[src/rtl/debounce_pkg.sv]
// rtl/debounce_pkg.sv - shared constants, counter sizing and per-sample action type for the debounce bank
//
// Contents:
//   MAX_CH, MIN_STABLE, MAX_STABLE  legal parameter bounds
//   chan_act_e                      what one channel does on a given clock
//   cnt_width()                     width of a counter that must reach STABLE_CYCLES-1 without wrapping
//   params_legal()                  elaboration-time legality check for the bank parameters

package debounce_pkg;

   localparam int MIN_CH     = 1;
   localparam int MAX_CH     = 32;
   localparam int MIN_STABLE = 1;
   localparam int MAX_STABLE = 65535;

   // Decoded per-clock behaviour of a channel; keeps the counter and level
   // update logic a simple case on one signal.
   typedef enum logic [1:0] {
      ACT_HOLD   = 2'd0,   // no sample this cycle
      ACT_CLEAR  = 2'd1,   // sample agrees with the accepted level
      ACT_COUNT  = 2'd2,   // sample disagrees, run not yet long enough
      ACT_TOGGLE = 2'd3    // sample disagrees and completes the run
   } chan_act_e;

   // Sized one step beyond STABLE_CYCLES so the compare value always fits.
   function automatic int cnt_width(input int stable_cycles);
      return (stable_cycles < 1) ? 1 : $clog2(stable_cycles + 1);
   endfunction

   function automatic bit params_legal(input int n_ch, input int stable_cycles);
      return (n_ch >= MIN_CH) && (n_ch <= MAX_CH) &&
             (stable_cycles >= MIN_STABLE) && (stable_cycles <= MAX_STABLE);
   endfunction

endpackage

[src/rtl/debounce_chan.sv]
// rtl/debounce_chan.sv - one debounced channel: synchroniser, run counter, accepted level, edge pulses
//
// Ports:
//   clk        clock
//   rst_n      asynchronous active-low reset
//   sample_en  take a sample this cycle
//   raw        asynchronous raw input
//   level      accepted (debounced) level, registered
//   rise       one-cycle pulse on level 0->1
//   fall       one-cycle pulse on level 1->0
//   toggle     combinational: level will flip on this edge (feeds the bank-wide any_edge flop)

module debounce_chan
   import debounce_pkg::*;
#(
   parameter int   STABLE_CYCLES = 4,
   parameter logic RESET_BIT     = 1'b0
) (
   input  logic clk,
   input  logic rst_n,
   input  logic sample_en,
   input  logic raw,
   output logic level,
   output logic rise,
   output logic fall,
   output logic toggle
);

   localparam int               CNT_W    = cnt_width(STABLE_CYCLES);
   localparam logic [CNT_W-1:0] CNT_LAST = CNT_W'(STABLE_CYCLES - 1);
   localparam logic [CNT_W-1:0] CNT_ONE  = CNT_W'(1);

   logic             meta;
   logic             sync;
   logic [CNT_W-1:0] cnt;
   chan_act_e        act;

   // Both stages reset to the channel's reset level so a raw input already
   // sitting at that level never looks like a transition after reset.
   // These flops run every clock regardless of sample_en.
   always_ff @(posedge clk or negedge rst_n) begin
      if (!rst_n) begin
         meta <= RESET_BIT;
         sync <= RESET_BIT;
      end else begin
         meta <= raw;
         sync <= meta;
      end
   end

   // The counter holds the number of consecutive disagreeing samples already
   // seen, so the run completes when it reads STABLE_CYCLES-1 and the current
   // sample also disagrees. With STABLE_CYCLES=1 CNT_LAST is 0 and the first
   // disagreeing sample toggles.
   always_comb begin
      act = ACT_HOLD;
      if (sample_en) begin
         if (sync == level) begin
            act = ACT_CLEAR;
         end else if (cnt == CNT_LAST) begin
            act = ACT_TOGGLE;
         end else begin
            act = ACT_COUNT;
         end
      end
   end

   assign toggle = (act == ACT_TOGGLE);

   always_ff @(posedge clk or negedge rst_n) begin
      if (!rst_n) begin
         cnt   <= '0;
         level <= RESET_BIT;
      end else begin
         case (act)
            ACT_CLEAR: begin
               cnt <= '0;
            end
            ACT_COUNT: begin
               cnt <= cnt + CNT_ONE;
            end
            ACT_TOGGLE: begin
               cnt   <= '0;
               level <= ~level;
            end
            default: begin
               cnt   <= cnt;
               level <= level;
            end
         endcase
      end
   end

   // Pulses are registered on the same edge as the level flip; the pre-flip
   // level decides the direction, so rise and fall are mutually exclusive.
   always_ff @(posedge clk or negedge rst_n) begin
      if (!rst_n) begin
         rise <= 1'b0;
         fall <= 1'b0;
      end else begin
         rise <= toggle & ~level;
         fall <= toggle & level;
      end
   end

endmodule

[src/rtl/debounce_bank.sv]
// rtl/debounce_bank.sv - bank of N_CH independent debounced inputs with edge pulses
//
// Ports:
//   clk        single clock
//   rst_n      asynchronous active-low reset
//   sample_en  sample strobe (tie high to sample every clock)
//   in         raw asynchronous inputs, N_CH bits
//   out        debounced levels, registered
//   rise       one-cycle pulse per channel on out 0->1
//   fall       one-cycle pulse per channel on out 1->0
//   any_edge   registered OR of all rise/fall, aligned with those pulses

module debounce_bank
   import debounce_pkg::*;
#(
   parameter int              N_CH          = 4,
   parameter int              STABLE_CYCLES = 4,
   parameter logic [N_CH-1:0] RESET_VAL     = '0
) (
   input  logic            clk,
   input  logic            rst_n,
   input  logic            sample_en,
   input  logic [N_CH-1:0] in,
   output logic [N_CH-1:0] out,
   output logic [N_CH-1:0] rise,
   output logic [N_CH-1:0] fall,
   output logic            any_edge
);

   if (!params_legal(N_CH, STABLE_CYCLES)) begin : g_bad_params
      $fatal(1, "debounce_bank: N_CH must be 1..32 and STABLE_CYCLES 1..65535");
   end

   logic [N_CH-1:0] toggle;

   for (genvar i = 0; i < N_CH; i++) begin : g_chan
      debounce_chan #(
         .STABLE_CYCLES (STABLE_CYCLES),
         .RESET_BIT     (RESET_VAL[i])
      ) u_chan (
         .clk       (clk),
         .rst_n     (rst_n),
         .sample_en (sample_en),
         .raw       (in[i]),
         .level     (out[i]),
         .rise      (rise[i]),
         .fall      (fall[i]),
         .toggle    (toggle[i])
      );
   end

   // Registered from the channels' pre-edge toggle terms so it lands on the
   // same edge as the rise/fall flops rather than one cycle later.
   always_ff @(posedge clk or negedge rst_n) begin
      if (!rst_n) begin
         any_edge <= 1'b0;
      end else begin
         any_edge <= |toggle;
      end
   end

endmodule

[config.mk]
export PLATFORM = asap7
export DESIGN_NAME = debounce_bank
export DESIGN_NICKNAME = d
export VERILOG_FILES = /design/src/rtl/debounce_pkg.sv /design/src/rtl/debounce_chan.sv /design/src/rtl/debounce_bank.sv
export SDC_FILE = /design/constraint.sdc
export NUM_CORES = 1
export LEC_CHECK = 0
export ABC_CLOCK_PERIOD_IN_PS = 230
export BUFFER_PORTS_ARGS = -buffer_cell BUFx2_ASAP7_75t_R
export CAP_MARGIN = 20
export CORE_MARGIN = 1.2
export CORE_UTILIZATION = 51
export CORNER = TC
export DETAILED_ROUTE_END_ITERATION = 12
export PLACE_DENSITY = 0.81
export SKIP_CTS_REPAIR_TIMING = 1
export SLEW_MARGIN = 20
export SYNTH_ARGS = -nofsm -noshare
export SYNTH_HDL_FRONTEND = slang
export SYNTH_SLANG_ARGS = --single-unit
[constraint.sdc]
# times in ps, capacitances in fF
create_clock -name clk -period 230 [get_ports clk]
set_input_delay 11.5 -clock clk [delete_from_list [all_inputs] [get_ports clk]]
set_output_delay 11.5 -clock clk [all_outputs]
set_load 0.5 [all_outputs]
[asap7_excerpts/config.mk]
# From asap7/config.mk (excerpt)
# A value set with ?= is a default, which the design's own settings replace.
export DONT_USE_CELLS          = *x1p*_ASAP7* *xp*_ASAP7*
export DONT_USE_CELLS          += SDF* ICG*
export MIN_ROUTING_LAYER       ?= M2
export MIN_CLK_ROUTING_LAYER   ?= M4
export MAX_ROUTING_LAYER       ?= M7
[asap7_excerpts/tech.lef]
# From asap7/lef/asap7_tech_1x_201209.lef (excerpt)
LAYER M1
  TYPE ROUTING ;
  DIRECTION VERTICAL ;
  PITCH 0.036 ;
  WIDTH 0.018 ;
END M1
LAYER M2
  TYPE ROUTING ;
  DIRECTION HORIZONTAL ;
  WIDTH 0.018 ;
  PITCH 0.045 0.036 ;
END M2
LAYER M3
  TYPE ROUTING ;
  DIRECTION VERTICAL ;
  PITCH 0.036 ;
  WIDTH 0.018 ;
END M3
LAYER M4
  TYPE ROUTING ;
  DIRECTION HORIZONTAL ;
  PITCH 0.048 ;
  WIDTH 0.024 ;
END M4
LAYER M5
  TYPE ROUTING ;
  DIRECTION VERTICAL ;
  PITCH 0.048 ;
  WIDTH 0.024 ;
END M5
LAYER M6
  TYPE ROUTING ;
  DIRECTION HORIZONTAL ;
  PITCH 0.064 ;
  WIDTH 0.032 ;
END M6
LAYER M7
  TYPE ROUTING ;
  DIRECTION VERTICAL ;
  PITCH 0.064 ;
  WIDTH 0.032 ;
  TYPE ROUTING ;
  DIRECTION VERTICAL ;
END M7
# From asap7/lef/asap7sc7p5t_28_R_1x_220121a.lef (excerpt)
SITE asap7sc7p5t
  CLASS CORE ;
  SIZE 0.054 BY 0.270 ;
END asap7sc7p5t
[asap7_excerpts/setRC.tcl]
# From asap7/setRC.tcl (excerpt)
# kohm/um and fF/um, for estimates until the routed wires are extracted.
set_layer_rc -layer M2 -resistance 4.62311E-02 -capacitance 1.84542E-01
set_layer_rc -layer M3 -resistance 3.63251E-02 -capacitance 1.53955E-01
set_layer_rc -layer M4 -resistance 2.03083E-02 -capacitance 1.89434E-01
set_layer_rc -layer M5 -resistance 1.93005E-02 -capacitance 1.71593E-01
set_layer_rc -layer M6 -resistance 1.18619E-02 -capacitance 1.76146E-01
set_layer_rc -layer M7 -resistance 1.25311E-02 -capacitance 1.47030E-01
set_wire_rc -signal -resistance 3.23151E-02 -capacitance 1.73323E-01
set_wire_rc -clock -resistance 5.13971E-02 -capacitance 1.44549E-01
[asap7_excerpts/cells.lib]
/* An excerpt, not the whole library; the values are those that the flow read. Cells: for some kinds
   of gate, the type with the most instances after synthesis. Some cells of the worst setup path
   after synthesis are included. Some of that path's arcs have their delay table, with only the
   index points near the path's slews and loads. Of an arc's conditions, only those that set its
   delay on the path are kept. The other tables are samples, cut to their first index points. All
   files have the units and conditions of the first. Everything else is left out. */
/* asap7/lib/NLDM/asap7sc7p5t_INVBUF_RVT_TT_nldm_220122.lib.gz */
library (asap7sc7p5t_INVBUF_RVT_TT_nldm_211120) {
  delay_model : table_lookup;
  capacitive_load_unit (1,ff);
  leakage_power_unit : "1pW";
  time_unit : "1ps";
  voltage_unit : "1V";
  nom_temperature : 25;
  nom_voltage : 0.7;
  operating_conditions (PVT_0P7V_25C) {
    process : 1;
    temperature : 25;
    voltage : 0.7;
  }
  power_lut_template (power_template_7x7_x1) {
    variable_1 : input_transition_time;
    variable_2 : total_output_net_capacitance;
  }
  cell (BUFx2_ASAP7_75t_R) {
    area : 0.0729;
    leakage_power () {
      value : 136.426;
    }
    pin (Y) {
      direction : output;
      function : "A";
      max_capacitance : 92.16;
    }
    pin (A) {
      direction : input;
      capacitance : 0.534279;
    }
  }
  cell (INVx1_ASAP7_75t_R) {
    area : 0.04374;
    leakage_power () {
      value : 51.1588;
    }
    pin (Y) {
      direction : output;
      function : "!A";
      max_capacitance : 46.08;
      internal_power () {
        related_pin : "A";
        rise_power (power_template_7x7_x1) {
          index_1 ("5, 10, 20");
          index_2 ("0.72, 1.44, 2.88");
          values ( \
            "0.121576, 0.124757, 0.126906", \
            "0.116237, 0.119238, 0.120157", \
            "0.114365, 0.116262, 0.120033" \
          );
        }
      }
    }
    pin (A) {
      direction : input;
      capacitance : 0.619928;
    }
  }
}
/* asap7/lib/NLDM/asap7sc7p5t_SEQ_RVT_TT_nldm_220123.lib */
library (asap7sc7p5t_SEQ_RVT_TT_nldm_220123) {
  lu_table_template (delay_template_7x7) {
    variable_1 : input_net_transition;
    variable_2 : total_output_net_capacitance;
  }
  power_lut_template (passive_power_template_7x1) {
    variable_1 : input_transition_time;
  }
  cell (DFFASRHQNx1_ASAP7_75t_R) {
    area : 0.37908;
    leakage_power () {
      value : 288.555;
    }
    pin (QN) {
      direction : output;
      function : "IQN";
      max_capacitance : 46.08;
      timing () {
        related_pin : "CLK";
        timing_sense : non_unate;
        timing_type : rising_edge;
        cell_fall (delay_template_7x7) {
          index_1 ("5, 10");
          index_2 ("2.88, 5.76");
          values ( \
            "67.2161, 80.6453", \
            "68.9454, 82.3745" \
          );
        }
      }
    }
    pin (CLK) {
      direction : input;
      capacitance : 0.462899;
      internal_power () {
        when : "(!D * !RESETN * !SETN * !QN)";
        rise_power (passive_power_template_7x1) {
          index_1 ("5, 10, 20");
          values ( \
            "0.267014, 0.264108, 0.259228" \
          );
        }
      }
    }
    pin (D) {
      direction : input;
      capacitance : 0.561679;
    }
    pin (RESETN) {
      direction : input;
      capacitance : 0.73979;
    }
    pin (SETN) {
      direction : input;
      capacitance : 1.07945;
    }
    ff (IQN,IQNN) {
      clear : "!SETN";
      clocked_on : "CLK";
      next_state : "!D";
      preset : "!RESETN";
    }
  }
}
/* asap7/lib/NLDM/asap7sc7p5t_SIMPLE_RVT_TT_nldm_211120.lib.gz */
library (asap7sc7p5t_SIMPLE_RVT_TT_nldm_211120) {
  lu_table_template (delay_template_7x7_x1) {
    variable_1 : input_net_transition;
    variable_2 : total_output_net_capacitance;
  }
  cell (AND2x4_ASAP7_75t_R) {
    area : 0.1458;
    pin (Y) {
      direction : output;
      function : "(A * B)";
      max_capacitance : 184.32;
      timing () {
        related_pin : "B";
        timing_sense : positive_unate;
        timing_type : combinational;
        cell_rise (delay_template_7x7_x1) {
          index_1 ("10, 20, 40");
          index_2 ("2.88, 5.76");
          values ( \
            "20.1789, 23.7591", \
            "23.3771, 26.9482", \
            "28.2726, 31.9331" \
          );
        }
      }
    }
    pin (A) {
      direction : input;
      capacitance : 1.02282;
    }
    pin (B) {
      direction : input;
      capacitance : 0.986417;
    }
  }
  cell (AND4x2_ASAP7_75t_R) {
    area : 0.11664;
    pin (Y) {
      direction : output;
      function : "(A * B * C * D)";
      max_capacitance : 92.16;
      timing () {
        related_pin : "D";
        timing_sense : positive_unate;
        timing_type : combinational;
        cell_rise (delay_template_7x7_x1) {
          index_1 ("5, 10, 20");
          index_2 ("1.44, 2.88, 5.76");
          values ( \
            "35.8505, 40.578, 48.2422", \
            "36.7973, 41.5265, 49.1926", \
            "38.3768, 43.1163, 50.7862" \
          );
        }
      }
    }
    pin (A) {
      direction : input;
      capacitance : 0.594102;
    }
    pin (B) {
      direction : input;
      capacitance : 0.551155;
    }
    pin (C) {
      direction : input;
      capacitance : 0.548683;
    }
    pin (D) {
      direction : input;
      capacitance : 0.565816;
    }
  }
  cell (XNOR2x1_ASAP7_75t_R) {
    area : 0.17496;
    pin (Y) {
      direction : output;
      function : "(A * B) + (!A * !B)";
      max_capacitance : 46.08;
      timing () {
        related_pin : "B";
        timing_sense : positive_unate;
        timing_type : combinational;
        when : "A";
        cell_rise (delay_template_7x7_x1) {
          index_1 ("10, 20, 40, 80");
          index_2 ("0.72, 1.44, 2.88");
          values ( \
            "20.511, 22.589, 26.14", \
            "22.8288, 24.8575, 28.4191", \
            "26.5616, 28.6793, 32.3506", \
            "32.2689, 34.4642, 38.1911" \
          );
        }
      }
    }
    pin (A) {
      direction : input;
      capacitance : 1.51956;
    }
    pin (B) {
      direction : input;
      capacitance : 1.51635;
    }
  }
  cell (XOR2x2_ASAP7_75t_R) {
    area : 0.16038;
    pin (Y) {
      direction : output;
      function : "(A * !B) + (!A * B)";
      max_capacitance : 92.16;
      timing () {
        related_pin : "A";
        timing_sense : negative_unate;
        timing_type : combinational;
        when : "B";
        cell_rise (delay_template_7x7_x1) {
          index_1 ("20, 40, 80");
          index_2 ("1.44, 2.88");
          values ( \
            "37.0541, 40.8184", \
            "42.2355, 46.0374", \
            "49.7168, 53.4988" \
          );
        }
      }
    }
    pin (A) {
      direction : input;
      capacitance : 0.920837;
    }
    pin (B) {
      direction : input;
      capacitance : 0.972031;
    }
  }
}
* Word-level counts from Yosys, hierarchy flattened
Index checks and enable logic that the tools add are counted.
** Operators by class
- Divide/modulo/power cells :: 0
- Bitwise gates (word level) :: 12
- Equality and inequality tests :: 20
- Multiply operators :: 0
- Mux-type cells :: 16
- Shifts and indexed selects :: 0
- Order comparisons :: 0
- Reductions and logical operators :: 9
- Add/sub/neg operators :: 4
** Operator list (number)
- $pmux W3 S2 :: 4
- $eq A2 B2 Y1 const B :: 8
- $mux W2 :: 8
- $add A3 B1 Y3 const B :: 4
- $eq A3 B2 Y1 const B :: 4
- $and A1 B1 Y1 :: 8
- $eq A2 B1 Y1 const B :: 4
- $reduce_bool A2 Y1 :: 4
- $reduce_or A2 Y1 :: 4
- $eq A1 B1 Y1 :: 4
- $mux W1 :: 4
- $not A1 Y1 :: 4
- $reduce_or A4 Y1 :: 1
** Word-level totals
- Memories kept :: 0
- Word-level logic and storage cells :: 86
- Bits in latches :: 0
- Memory bits (read-only) :: 0
- Register bits :: 33
- RAM bits :: 0

* Logic depth before layout (Yosys ltp)
- Word-level depth :: 7
- Mapped depth :: 4
- Gate-level depth less buffers :: 4

* Cells and area by module
Synthesis repeated with hierarchy kept, for this count alone.
** Unflattened totals
- Cells, all modules :: 136
- Area total of the unflattened synthesis :: 20.689 um^2
** Modules (own cells, without submodules)
- debounce_chan :: cells each 33, area an instance 5.030 um^2, times used 4
- debounce_bank :: cells each 4, area an instance 0.569 um^2, times used 1

* Worst setup path after synthesis
No wires, ideal clock.
- Path kind :: reg2reg
- Start point :: register g_chan[3].u_chan.level
- End point :: register g_chan[3].u_chan.level
- Setup slack :: 3.0 ps
- Period minus slack after synthesis :: 227.0 ps
- Arrival :: 198.8 ps
- Setup time :: 28.2 ps
- Stages on the path, launching flop included :: 5
- Data required time :: 201.8 ps
- Cells stage by stage :: DFFASRHQNx1 XOR2x2 AND2x4 AND4x2 XNOR2x1
** On the way
- Longest elaborated chain between the ends :: 4
** RTL lines
- start: declaration :: line debounce_chan.sv:23 : output logic level,
- start signal: assignment :: line debounce_chan.sv:84 : level <= ~level;
- start signal: assignment :: line debounce_chan.sv:88 : level <= level;
- $eq A1 B1 Y1 :: line debounce_chan.sv:58 : if (sync == level) begin
- $mux W2 :: line debounce_chan.sv:58
- $mux W2 :: line debounce_chan.sv:57 : if (sample_en) begin
- $eq A2 B2 Y1 :: line debounce_chan.sv:75 : case (act)
Several ways; a longest one is shown, not always the timed one.
A chain may end at the register's enable or synchronous reset.

* Worst setup path after layout
- Start point :: register g_chan[0].u_chan.level
- End point :: register g_chan[0].u_chan.level
** On the way
- Longest elaborated chain between the ends :: 4
** RTL lines (line)
- start: declaration :: debounce_chan.sv:23
- start signal: assignment :: debounce_chan.sv:84
- start signal: assignment :: debounce_chan.sv:88
- $eq A1 B1 Y1 :: debounce_chan.sv:58
- $mux W2 :: debounce_chan.sv:58
- $mux W2 :: debounce_chan.sv:57
- $eq A2 B2 Y1 :: debounce_chan.sv:75
Several ways; a longest one is shown, not always the timed one.

* Use of the excerpt's cells after synthesis
** Cells by type
- DFFASRHQNx1 :: number 33, total area 12.510 um^2
- INVx1 :: number 30, total area 1.312 um^2
- BUFx2 :: number 13, total area 0.948 um^2
- XOR2x2 :: number 3, total area 0.481 um^2
- XNOR2x1 :: number 2, total area 0.350 um^2
- AND2x4 :: number 2, total area 0.292 um^2
- AND4x2 :: number 2, total area 0.233 um^2
- types not in the excerpt (11) :: number 43, total area 4.243 um^2
- all cells :: number 128, total area 20.368 um^2

* Cell delays on the worst setup path before layout
No wires, ideal clock.
** Launch
- Path kind :: reg2reg
- Launch clock arrival :: 0.0 ps
** Arcs
- DFFASRHQNx1 :: timing arc CLK to QN, edge in and out rise to fall, input transition 0.0 ps, fanout 4, output load 3.53 fF, arc delay 68.5 ps, output arrival 68.5 ps
- XOR2x2 :: timing arc A to Y, edge in and out fall to rise, input transition 42.3 ps, fanout 3, output load 2.13 fF, arc delay 44.5 ps, output arrival 113.0 ps
- AND2x4 :: timing arc B to Y, edge in and out rise to rise, input transition 16.0 ps, fanout 3, output load 1.69 fF, arc delay 20.6 ps, output arrival 133.6 ps
- AND4x2 :: timing arc D to Y, edge in and out rise to rise, input transition 9.1 ps, fanout 4, output load 3.11 fF, arc delay 42.0 ps, output arrival 175.6 ps
- XNOR2x1 :: timing arc B to Y, edge in and out rise to rise, input transition 24.5 ps, fanout 1, output load 0.56 fF, arc delay 23.2 ps, output arrival 198.8 ps
** At the end point
- Arrival :: 198.8 ps
- Data required time :: 201.8 ps
- Setup slack :: 3.0 ps

==> out/results.md <==
| Step | Parameter | This run |
|---|---|---|
| outcome | Run status | finished, final reports clean |
| sta | Final setup violating endpoints | 0 |
| drt | Post-route DRC | 0 |
| logic synthesis | Post-synth cell types | 18 |
| logic synthesis | Sequential cell area fraction in the yosys report | 0.614 |
| cells and area | Commonest non-fill, non-tap cell in the layout | BUFx2 |
| die | X dimension of the die | 8.72 um |
| cells and area | Number of antenna diodes | 0 |
| sta | Peak clock frequency supported by timing | 4.57 GHz |
| clock tree | Clk sink count | 33 |
| die | Initial standard-cell utilization of the core | 0.547 |
| logic synthesis | Register bit total from synthesis | 33 |
| worst setup path | Worst-case reg-to-reg path depth | 3 |
| cells and area | Commonest cells after routing, fill and taps aside | BUFx2 (41), DFFASRHQNx1 (33), TIEHIx1 (33), INVx1 (30), AO21x1 (10) |
| drt | Detailed Routing Iterations Pass 1 | 2 |
| sta | Worst hold margin | 4.72 ps |
| worst setup path | Arrival time reported for the critical path endpoint | 256 ps |
| worst hold path | Hold Crit Start | sample_en |
| job | Max-cap viol count | 0 |
| drt | Routed WL | 287 um |
| sta | Slew of the pin with the lowest slew margin | 149 ps |
| clock tree | CTS Buf Count | 5 |
| cells and area | Util after Layout | 0.681 |
| clock tree | Clock edge transition at the registers on the reported setup and hold paths | 28 ps |
| clock tree | Root buffer selected by CTS | BUFx2 |
| die | Number of top-level design ports | 20 |
| grt | First-pass GRT wire length | 495 um |
| cells and area | # fillers | 189 |
| clock tree | Clock insertion delay at the later pin of the skew report | 50 ps |
| cells and area | # nets final | 197 |
| sta | Final count of hold timing violations | 0 |
| die | Area inside the core boundary | 37.2 um^2 |
| grt | Vias in the first global route | 1179 |
| cells and area | Layout area overhead | 24.5% |
| placement | Hpwl dp | 217 um |
| worst setup path | Reg-to-reg endpoint | g_chan[0].u_chan.level |
| power and ir drop | Power density over the cells | 18300 nW/um^2 |
| worst hold path | Capture endpoint of the worst hold path | g_chan[2].u_chan.cnt[0] |
| clock tree | Number of buffers on the longest clock path | 2 |
| logic synthesis | Average cell area after synthesis | 0.159 um^2 |
| drt | Iteration-0 DRC Markers | 33 |
| worst setup path | Crit path launch type | flip-flop |
| die | Die extent in y | 8.72 um |
| sta | Tightest slew margin relative to the limit | 0.535 |
| clock tree | H-tree Lvls | 2 |
| worst setup path | Type of the setup path with the least slack | reg2reg |
| logic synthesis | Summed instance area of the synthesized netlist | 20.4 um^2 |
| worst setup path | Required time at the worst-slack endpoint | 267 ps |
| worst setup path | Longest individual stage delay on the worst path | 77 ps |
| worst setup path | Sort of element at the end of the critical path | flip-flop |
| worst setup path | Worst path slowest cell | DFFASRHQNx1 |
| placement | RD Place Congestion | 0.494 |
| sta | RSZ-0062 raised after global routing | false |
| sta | Final total negative setup slack | 0 ps |
| worst setup path | Reg-to-reg slack, setup | 11 ps |
| worst setup path | Largest fanout on the critical path | 4 |
| drt | Total number of vias | 1211 |
| drt | Final routed wire length divided by cell count | 1.22 um |
| grt | Grt ovf | 0 |
| drt | Per-cell via count in the routed design | 5.15 |
| drt | Number of nets with antenna violations after routing | 0 |
| worst setup path | Chain of cells forming the critical path | XOR2x2, AND5x1, XNOR2x2 |
| power and ir drop | Pleak | 15.8 nW |
| grt | Pin count of the biggest net entering global routing | 34 |
| sta | Post-Route Skew | 3.48 ps |
| sta | Max Transition Viols Final | 0 |
| power and ir drop | Worst supply voltage drop on vdd | 5.64 mV |
| worst hold path | Class of the worst hold path | in2reg |
| clock tree | CTS tree | built |
| worst hold path | Cells on Worst Hold Path | 3 |
| logic synthesis | Number of cells produced by synthesis | 128 |
| grt | Global-route usage over all layers | 0.0524 |
| placement | Count of buffers inserted at the top-level ports | 19 |
| sta | Crit path time final | 219 ps |
| worst setup path | Origin of the critical flop-to-flop path | g_chan[0].u_chan.level |
| cells and area | Proportion of layout cells with a drive suffix above 1 | 0.366 |
| die | Num rows | 22 |
| logic synthesis | Count of synthesis-stage warnings from yosys | 1 |
| die | Full die area | 76.0 um^2 |
| sta | Final worst-path cycle share | 0.952 |
==> logic make-up after synthesis <==
logic type	share of synthesized area
other	0.00215
xor gates and xnor gates	0.0651
AOI/OAI and AO/OA	0.0959
buffers and inverters	0.111
DFF	0.614
and+or+nand+nor	0.112
==> per-layer routing <==
layer,track usage,wire (um),vias to the layer above
M4,0.0277,21,13
M2,0.0953,99,683
M1,-,-,465
M7,0,0,-
M5,0.0277,11,0
M6,0,0,0
M3,0.107,154,50
==> synthesized netlist by cell type <==
master,instances,area share
AND2x2,8,0.034
AND2x4,2,0.014
AND3x1,6,0.026
AND4x2,2,0.011
AND5x1,2,0.011
AO21x1,10,0.043
AO22x1,2,0.013
BUFx2,13,0.047
DFFASRHQNx1,33,0.61
INVx1,30,0.064
NOR2x1,2,0.0086
OA21x2,8,0.040
OR4x2,1,0.0057
TIEHIx1,1,0.0021
XNOR2x1,2,0.017
XNOR2x2,2,0.016
XOR2x1,1,0.0086
XOR2x2,3,0.024
==> power by group <==
part | total (mW) | switching, mW | internal, mW
sequential | 0.209 | 0.0312 | 0.178
clock | 0.0856 | 0.0509 | 0.0347
combinational | 0.169 | 0.0745 | 0.0949
total | 0.464 | 0.157 | 0.307
==> flip-flops by register name (all words and copies together), names as in the netlist <==
name                 flops
any_edge                 1
g_chan.u_chan.rise       4
g_chan.u_chan.meta       4
g_chan.u_chan.fall       4
g_chan.u_chan.cnt       12
g_chan.u_chan.sync       4
g_chan.u_chan.level      4
==> metrics by stage <==
stage	instance area, um^2	cells	setup slack, ps	total power, mW
4_1_cts	24.3	221	12.4	0.462
3_5_place_dp	23.8	213	14.9	0.378
2_1_floorplan	21.8	160	2.97	0.344
6_report	25.4	235	11.0	0.464
5_1_grt	25.4	235	6.64	0.484
3_3_place_gp	23.8	213	17.9	0.371
==> critical path, delay by kind of cell (launching register included) <==
kind          cells  cell delay (ps)
flops             1               77
xor+xnor          2               76
simple gates      1               52
==> how the worst max path moves through the flow <==
| stage | end | cells past startpoint | start | slack (ps) |
|---|---|---|---|---|
| after floorplan | g_chan[3].u_chan.level | 4 | g_chan[3].u_chan.level | 3 |
| after global placement | g_chan[3].u_chan.level | 4 | g_chan[3].u_chan.level | 18 |
| after global routing | g_chan[0].u_chan.level | 3 | g_chan[0].u_chan.level | 7 |
| final | g_chan[0].u_chan.level | 3 | g_chan[0].u_chan.level | 11 |
| after CTS | g_chan[0].u_chan.level | 3 | g_chan[0].u_chan.level | 12 |
| after detailed placement | g_chan[0].u_chan.level | 3 | g_chan[0].u_chan.level | 15 |
==> area by class of cell <==
type	count	area [um^2]	share of cell area
tap	44	1.28	0.0506
timing repair buffer	36	2.67	0.105
clock buffer	8	0.583	0.0230
sequential	33	12.5	0.493
tie	33	1.44	0.0569
inverter	30	1.31	0.0518
multi-input combinational	51	5.55	0.219
Power figures use the tool's default switching activity.
